<file path="src/rtl/change_dispenser.sv">
// Greedy coin payout engine: pays an amount from five coin tubes, largest first,
// skipping empty tubes, with a four-phase req/ack handshake and an ack timeout.
module change_dispenser #(
  parameter int DEN0        = 20,
  parameter int DEN1        = 10,
  parameter int DEN2        = 5,
  parameter int DEN3        = 2,
  parameter int DEN4        = 1,
  parameter int ACK_TIMEOUT = 16
) (
  input  logic       clk,
  input  logic       reset,
  input  logic [7:0] change_amount,
  input  logic       change_valid,
  input  logic [4:0] coin_empty,
  input  logic       coin_ack,
  output logic       coin_req,
  output logic [2:0] coin_type,
  output logic       busy,
  output logic       done,
  output logic       short_change,
  output logic       fault,
  output logic [7:0] remaining
);

  localparam int CNT_W = $clog2(ACK_TIMEOUT + 1);

  typedef enum logic [2:0] {
    S_IDLE,
    S_SELECT,
    S_REQ,
    S_GAP,
    S_DONE,
    S_FAULT
  } state_t;

  state_t           r_state, w_state_next;
  logic             r_coin_req, w_coin_req_next;
  logic [2:0]       r_coin_type, w_coin_type_next;
  logic             r_busy, w_busy_next;
  logic             r_done, w_done_next;
  logic             r_short, w_short_next;
  logic             r_fault, w_fault_next;
  logic [7:0]       r_remaining, w_remaining_next;
  logic [CNT_W-1:0] r_cnt, w_cnt_next;
  logic             w_sel_found;
  logic [2:0]       w_sel_idx;

  function automatic logic [7:0] den_of(input logic [2:0] idx);
    case (idx)
      3'd0:    den_of = 8'(DEN0);
      3'd1:    den_of = 8'(DEN1);
      3'd2:    den_of = 8'(DEN2);
      3'd3:    den_of = 8'(DEN3);
      default: den_of = 8'(DEN4);
    endcase
  endfunction

  // Scan from the smallest tube upward so the lowest eligible index wins.
  always_comb begin
    w_sel_found = 1'b0;
    w_sel_idx   = 3'd0;
    for (int i = 4; i >= 0; i--) begin
      if (den_of(3'(i)) <= r_remaining && !coin_empty[i]) begin
        w_sel_found = 1'b1;
        w_sel_idx   = 3'(i);
      end
    end
  end

  always_comb begin
    w_state_next     = r_state;
    w_coin_req_next  = r_coin_req;
    w_coin_type_next = r_coin_type;
    w_busy_next      = r_busy;
    w_done_next      = 1'b0;
    w_short_next     = r_short;
    w_fault_next     = r_fault;
    w_remaining_next = r_remaining;
    w_cnt_next       = r_cnt;
    case (r_state)
      S_IDLE: begin
        if (change_valid) begin
          w_remaining_next = change_amount;
          w_short_next     = 1'b0;
          if (change_amount != 8'd0) begin
            w_busy_next  = 1'b1;
            w_state_next = S_SELECT;
          end else begin
            w_state_next = S_DONE;
          end
        end
      end
      S_SELECT: begin
        if (r_remaining == 8'd0) begin
          w_state_next = S_DONE;
        end else if (w_sel_found) begin
          w_coin_type_next = w_sel_idx;
          w_cnt_next       = '0;
          w_state_next     = S_REQ;
        end else begin
          w_short_next = 1'b1;
          w_state_next = S_DONE;
        end
      end
      S_REQ: begin
        // An ack only counts once the request is actually visible to the hopper.
        if (r_coin_req && coin_ack) begin
          w_remaining_next = r_remaining - den_of(r_coin_type);
          w_coin_req_next  = 1'b0;
          w_state_next     = S_GAP;
        end else if (r_cnt == CNT_W'(ACK_TIMEOUT - 1)) begin
          w_coin_req_next = 1'b0;
          w_fault_next    = 1'b1;
          w_busy_next     = 1'b1;
          w_state_next    = S_FAULT;
        end else begin
          w_cnt_next      = r_cnt + 1'b1;
          w_coin_req_next = 1'b1;
        end
      end
      S_GAP: begin
        if (!coin_ack) w_state_next = S_SELECT;
      end
      S_DONE: begin
        w_done_next  = 1'b1;
        w_busy_next  = 1'b0;
        w_state_next = S_IDLE;
      end
      S_FAULT: begin
        w_coin_req_next = 1'b0;
        w_busy_next     = 1'b1;
        w_fault_next    = 1'b1;
      end
      default: w_state_next = S_IDLE;
    endcase
  end

  always_ff @(posedge clk or negedge reset) begin
    if (!reset) begin
      r_state     <= S_IDLE;
      r_coin_req  <= 1'b0;
      r_coin_type <= 3'd0;
      r_busy      <= 1'b0;
      r_done      <= 1'b0;
      r_short     <= 1'b0;
      r_fault     <= 1'b0;
      r_remaining <= 8'd0;
      r_cnt       <= '0;
    end else begin
      r_state     <= w_state_next;
      r_coin_req  <= w_coin_req_next;
      r_coin_type <= w_coin_type_next;
      r_busy      <= w_busy_next;
      r_done      <= w_done_next;
      r_short     <= w_short_next;
      r_fault     <= w_fault_next;
      r_remaining <= w_remaining_next;
      r_cnt       <= w_cnt_next;
    end
  end

  assign coin_req     = r_coin_req;
  assign coin_type    = r_coin_type;
  assign busy         = r_busy;
  assign done         = r_done;
  assign short_change = r_short;
  assign fault        = r_fault;
  assign remaining    = r_remaining;

endmodule

</file>
<file path="config.mk">
export PLATFORM = asap7
export DESIGN_NAME = change_dispenser
export DESIGN_NICKNAME = d
export VERILOG_FILES = /design/src/rtl/change_dispenser.sv
export SDC_FILE = /design/constraint.sdc
export NUM_CORES = 1
export LEC_CHECK = 0
export BUFFER_PORTS_ARGS = -buffer_cell BUFx3_ASAP7_75t_R
export CAP_MARGIN = 20
export CORE_UTILIZATION = 44
export CORNER = TC
export DETAILED_ROUTE_END_ITERATION = 8
export GPL_TIMING_DRIVEN = 1
export PLACE_DENSITY = 0.69
export SETUP_SLACK_MARGIN = 10.0
export SLEW_MARGIN = 10
export SYNTH_ARGS = -nofsm -noshare
export SYNTH_HDL_FRONTEND = slang
export SYNTH_SLANG_ARGS = --single-unit
</file>
<file path="constraint.sdc">
# times in ps, capacitances in fF
create_clock -name clk -period 1020 [get_ports clk]
set_input_delay 255 -clock clk [delete_from_list [all_inputs] [get_ports clk]]
set_output_delay 255 -clock clk [all_outputs]
set_load 0.5 [all_outputs]
</file>
==> results_dict.tcl, run 1 <==
set metrics [dict create \
    status "completed" \
    grt_max_degree 25 \
    die-width_um 9.89 \
    hpwl_um 419 \
    rows 28 \
    post-route-util_pct 54.4 \
    p_total_mw 0.190 \
    syn_to_final_growth_pct 17.5 \
    cts_setup_buffers 0 \
    routed-via-count 2177 \
    crit_type "register to output pin" \
    switching_share_pct 47.2 \
    cts_sinks 24 \
    n_antenna_cell 0 \
    yosysUniqueCellTypes 39 \
    synth_top_area_share_pct 33.2 \
    clock_latency_ps 51 \
    nets 284 \
    whs_ps 52.4 \
    grt_pass1_wl_um 903 \
    yosysTopAreaCell "DFFASRHQNx1" \
    hp-start "fault" \
    netlist_top_cells_area "DFFASRHQNx1 (33%), AO21x1 (7.3%), INVx1 (4.8%), AND2x2 (4.2%), NAND2x1 (4.2%)" \
    clock_skew_ps 5.19 \
    cts_tree "built" \
    dieArea_sq_um 97.8 \
    finalMaxSlewViolations 0 \
    place.gp.congestion 0.556 \
    fin_crit_sh_pct 45.2 \
    arrival_ps 206 \
    wl_um 562 \
    cp_max_fo 8 \
    ant_nets 0 \
    slew_headroom_pct 55.6 \
    seq_area_frac_synth_pct 33.2 \
    htree_levels 1 \
    rsz0062_at_grt "no" \
    max_freq_ghz 2.17 \
    tns_ps 0 \
    fin_crit_ps 461 \
    synth_seq_cells 24 \
    layoutNonFillerInstCount 321 \
    p_seq_share_pct 32.3 \
    switchingPower_mw 0.0899 \
    clk_pin_slew_ps 45 \
    final_layout_size_suffix_gt1_share_pct 29.1 \
    worstSetupStartpointType "register" \
    drc 0 \
    gr-total-overflow 0 \
    cp-startpoint "coin_type[2]" \
    wl_per_cell_um 1.75 \
    setup_viol 0 \
    fillers 344 \
    start_util_pct 46.3 \
    grt_use_total_pct 7.03 \
    numPortBuffers 32 \
    hold_path_class "register to register" \
    drt_iter0_markers 49 \
    internal_power_mw 0.100 \
    ir_drop_uv 1050 \
    cts-buffers-inserted 3 \
    syn-cell-area_sq_um 27.4 \
    cp-end-kind "output pin" \
    clockBufferDepth 2 \
    core_area_sq_um 59.2 \
    worst_pin_slew_ps 142 \
    synth_top_flop_cell "DFFASRHQNx1" \
    cts_hold_buffers 0 \
    p_leak_nw 22.2 \
    vias_per_cell 6.78 \
    required_ps 765 \
    ys_warn_count 1 \
    drtPass1Iterations 3 \
    cap_violations 0 \
    syn_area_per_cell_sq_um 0.126 \
    grt_pass1_vias 1950 \
    finalHoldViolations 0 \
    dp.cells 317 \
    cts_resized 0 \
    combPwrFrac_pct 61.1 \
    die_h_um 9.89 \
    powerDensity_mw_per_mm2 5920 \
    cts_root_buffer "BUFx2" \
    timing.rr.start "coin_type[0]" \
    io_pins 33 \
    async_flop_share_pct 100 \
    syn-instance-count 217 \
    clkPwrFrac_pct 6.6 \
]
[per-stage QoR]
| stage | setup WS, ps | area [sq um] |
|---|---|---|
| 2_1_floorplan | 569 | 28.4 |
| 3_3_place_gp | 535 | 31.9 |
| 3_5_place_dp | 533 | 31.9 |
| 4_1_cts | 559 | 32.2 |
| 5_1_grt | 551 | 32.2 |
| 6_report | 559 | 32.2 |
[synth_stat cells, types with 2 or more instances]
library cell	number
OAI21x1	8
NOR2x1	10
OR2x2	6
AND4x1	7
NAND2x1	13
DFFASRHQNx1	24
OR4x1	3
AOI211x1	2
AO22x1	2
AOI22x1	5
OA21x2	9
AOI21x1	8
OA22x2	2
AO21x1	23
BUFx3	2
OR3x1	9
AND3x1	9
AO32x1	4
INVx1	30
OA211x2	4
AND2x2	13
BUFx2	7
[layout by cell type (no fill, tap or decap)]
master	count
BUFx2	3
OAI21x1	8
AND3x1	9
OA22x2	2
INVx2	1
AO22x1	2
OA31x2	1
OR5x1	1
NOR2x1	10
OR3x1	9
FAx1	1
INVx1	30
AO32x1	4
NOR3x1	1
OR4x1	3
XOR2x2	1
AND4x1	7
NAND2x1	13
AND5x1	1
OA211x2	4
OA221x2	1
AO31x2	1
OR2x2	6
OAI22x1	1
AND5x2	1
OA21x2	9
AO221x1	1
AND2x2	13
DFFASRHQNx1	24
AOI221x1	1
AOI21x1	8
BUFx3	32
TIEHIx1	24
AOI22x1	5
INVx3	2
AO21x1	23
AOI211x1	2
[path summary, 6_finish.rpt]
| path | to | slack [ps] | cells past startpoint |
|---|---|---|---|
| max | coin_type[2] | 559 | 2 |
| min | fault | 52 | 1 |
| max reg2reg | remaining[4] | 633 | 10 |
| min reg2reg | fault | 52 | 1 |
| max in group asynchronous | coin_type[0] | 793 | 1 |
| min in group asynchronous | fault | 200 | 1 |
[routing by layer]
layer  GRT usage [%]  up-vias  wire length [um]
M1                 -      829                 -
M2              16.5     1211               224
M3              13.3      113               258
M4              2.19       24                55
M5              2.45        0                24
M6                 0        0                 0
M7                 0        -                 0
[power groups by stage]
stage / logic [mW] / clock network, mW / registers, mW
after floorplan: 0.109 / 0 / 0.0508
after global placement: 0.115 / 0 / 0.0621
after detailed placement: 0.116 / 0 / 0.0622
after CTS: 0.116 / 0.0129 / 0.0612
after global routing: 0.122 / 0.0136 / 0.0626
final: 0.116 / 0.0126 / 0.0614
[layout make-up]
class	count	area, sq um	area share, %
clock inverter	1	0.0729	0.227
clock buffer	3	0.219	0.680
sequential	24	9.10	28.3
inverter	32	1.44	4.49
tie	24	1.05	3.26
timing repair buffer	32	2.80	8.70
multi-input combinational	149	15.9	49.3
tap	56	1.63	5.07
[worst max-delay path, cell delays in order, from the launching register on]
cell	delay, ps
DFFASRHQNx1	94
INVx1	35
BUFx3	25
[kinds of logic after synthesis]
group	count (synthesis)	synth area share (%)
simple gates	74	25.4
compound gates	73	31.2
buf+inv	43	8.73
flops	24	33.2
xor+xnor	1	0.585
fa+ha+maj	1	0.745
other cells	1	0.160
[state kept, by name, summed over array words and instances (netlist names)]
name	flops
fault	1
r_state	3
coin_type	3
coin_req	1
r_cnt	5
done	1
remaining	8
short_change	1
busy	1
(Power assumes the default switching activity.)
==> inputs of run 2 (changes only) <==
--- a/config.mk
+++ b/config.mk
@@ -11,7 +11,7 @@
 export CORNER = TC
 export DETAILED_ROUTE_END_ITERATION = 8
 export GPL_TIMING_DRIVEN = 1
-export PLACE_DENSITY = 0.69
+export PLACE_DENSITY = 0.71
 export SETUP_SLACK_MARGIN = 10.0
 export SLEW_MARGIN = 10
 export SYNTH_ARGS = -nofsm -noshare
==> constraint.sdc (replaced) <==
# times in ps, capacitances in fF
create_clock -name clk -period 420 [get_ports clk]
set_input_delay 105 -clock clk [delete_from_list [all_inputs] [get_ports clk]]
set_output_delay 105 -clock clk [all_outputs]
set_load 0.5 [all_outputs]
==> run 2 against run 1 <==
- combinational power rose to 2.5 times the previous value
- sequential share of layout area down 0.23 points
- via count down 1.1%
- critical path type is now register to register
- flip-flop and latch count unchanged
- register-to-register slack worse by 570 ps
- design area up 0.82%
- clock power up 140%
- hold slack worse by 1.8 ps
- critical path depth up 7
- worst setup slack worse by 490 ps
- die area unchanged
==> results_dict.tcl, run 2 (synthesis results as in run 1) <==
set metrics [dict create \
    status "completed" \
    fin_crit_sh_pct 84.0 \
    route.m3.wl_um 247 \
    fillers 329 \
    wl_m2_um 225 \
    gr-total-overflow 0 \
    hold_path_class "input port to async pin" \
    max_freq_ghz 2.84 \
    stdcell_area_sq_um 32.4 \
    cts_setup_buffers 0 \
    fin_crit_ps 353 \
    worstSetupStartpointType "register" \
    io_pins 33 \
    final_common_cell "BUFx3" \
    drt_iter0_markers 39 \
    slowest_delay_ps 92 \
    largest_reg_flops 8 \
    cp_max_fo 8 \
    crit_path_frequent_cell "OA21x2" \
    drc 0 \
    cp-end-kind "register" \
    cts_sinks 24 \
    clockBufferDepth 2 \
    crit_type "register to register" \
    ir_drop_uv 2350 \
    placed_cell_area_sq_um 32.1 \
    layout_common_cells "BUFx3 (35), INVx1 (30), DFFASRHQNx1 (24), TIEHIx1 (24), AO21x1 (23)" \
    die-width_um 9.89 \
    dieArea_sq_um 97.8 \
    setup_viol 0 \
    drtPass1Iterations 3 \
    hpwl_um 425 \
    p_leak_nw 22.6 \
    wl_um 552 \
    cp_slowest_cell "DFFASRHQNx1" \
    grt_pass1_wl_um 907 \
    cts-buffers-inserted 3 \
    cp-startpoint "coin_type[2]" \
    required_ps 460 \
    grt_max_degree 25 \
    syn_to_final_growth_pct 18.4 \
    clk_pin_slew_ps 44 \
    tns_ps 0 \
    rsz0062_at_grt "no" \
    numPortBuffers 32 \
    wl_per_cell_um 1.70 \
    ant_nets 0 \
    grt_pass1_vias 1937 \
    final_layout_size_suffix_gt1_share_pct 29.9 \
    worst_pin_slew_ps 109 \
    cts_hold_buffers 0 \
    routed-via-count 2153 \
    cap_violations 0 \
    htree_levels 1 \
    clock_skew_ps 5.22 \
    slew_headroom_pct 65.9 \
    place.gp.congestion 0.560 \
    n_antenna_cell 0 \
    cts_root_buffer "BUFx2" \
    cts_tree "built" \
    core_area_sq_um 59.2 \
    post-route-util_pct 54.8 \
    arrival_ps 393 \
    nets 287 \
    clock_latency_ps 51 \
    finalMaxSlewViolations 0 \
    vias_per_cell 6.65 \
    grt_use_total_pct 7.13 \
    wl_m4_um 61 \
    cts_resized 0 \
    powerDensity_mw_per_mm2 14400 \
    die_h_um 9.89 \
    rows 28 \
    start_util_pct 46.3 \
    timing.rr.start "coin_type[2]" \
    path_cells "OA21x2, OR2x2, FAx1, AOI211x1, OR3x1, AOI21x1, AO21x1, OA21x2, OA22x2" \
    finalHoldViolations 0 \
]
-- run 2: cell count changes in the layout (fill, tap and decap cells not counted), sizes merged --
| cell | change |
|---|---|
| BUF | +3 |
-- run 2: final timing paths --
kind	to	cells past startpoint	slack, ps
max in group asynchronous	remaining[1]	1	344
min in group clk	fault	1	53
setup / recovery	remaining[4]	9	67
hold / removal	r_cnt[2]	1	51
setup reg to reg	remaining[4]	9	67
hold reg to reg	fault	1	53
-- run 2: power breakdown --
group | total, mW | switching, mW | internal, mW | leakage [nW]
Sequential | 0.143 | 0.0441 | 0.0984 | 4.08
Combinational | 0.293 | 0.152 | 0.141 | 18.3
Clock | 0.0304 | 0.0219 | 0.00848 | 0.281
Total | 0.466 | 0.218 | 0.248 | 22.6
-- run 2: metrics by stage --
stage	hold slack, ps	total power [mW]	std cells	setup WS (ps)
2_1_floorplan	53.5	0.388	240	73.2
3_3_place_gp	55.1	0.436	320	80.4
3_5_place_dp	55.8	0.437	320	72.1
4_1_cts	50.6	0.467	324	70.0
5_1_grt	49.5	0.487	324	57.2
6_report	50.6	0.466	324	67.4
-- run 2: critical path: cells and delay by family, from the launching register on --
kind | cells | cell delay [ps]
AOI/OAI and AO/OA | 6 | 147
adders and majority gates | 1 | 39
DFF | 1 | 92
and+or+nand+nor | 2 | 62
-- run 2: cell type report --
class                           count  area [sq um]  share of cell area (%)
Clock inverter                      1        0.0729                   0.225
Inverter                           32          1.44                    4.45
Multi-Input combinational cell    149          15.9                    48.9
Tie cell                           24          1.05                    3.24
Timing Repair Buffer               35          3.06                    9.44
Clock buffer                        3         0.219                   0.674
Sequential cell                    24          9.10                    28.0
Tap cell                           56          1.63                    5.03
-- run 2: routing by layer --
| metal | GRT usage [%] | share of wire, % |
|---|---|---|
| M2 | 18.0 | 41 |
| M3 | 13.1 | 45 |
| M4 | 1.61 | 11 |
| M5 | 2.28 | 3.3 |
| M6 | 0 | 0 |
| M7 | 0 | 0 |
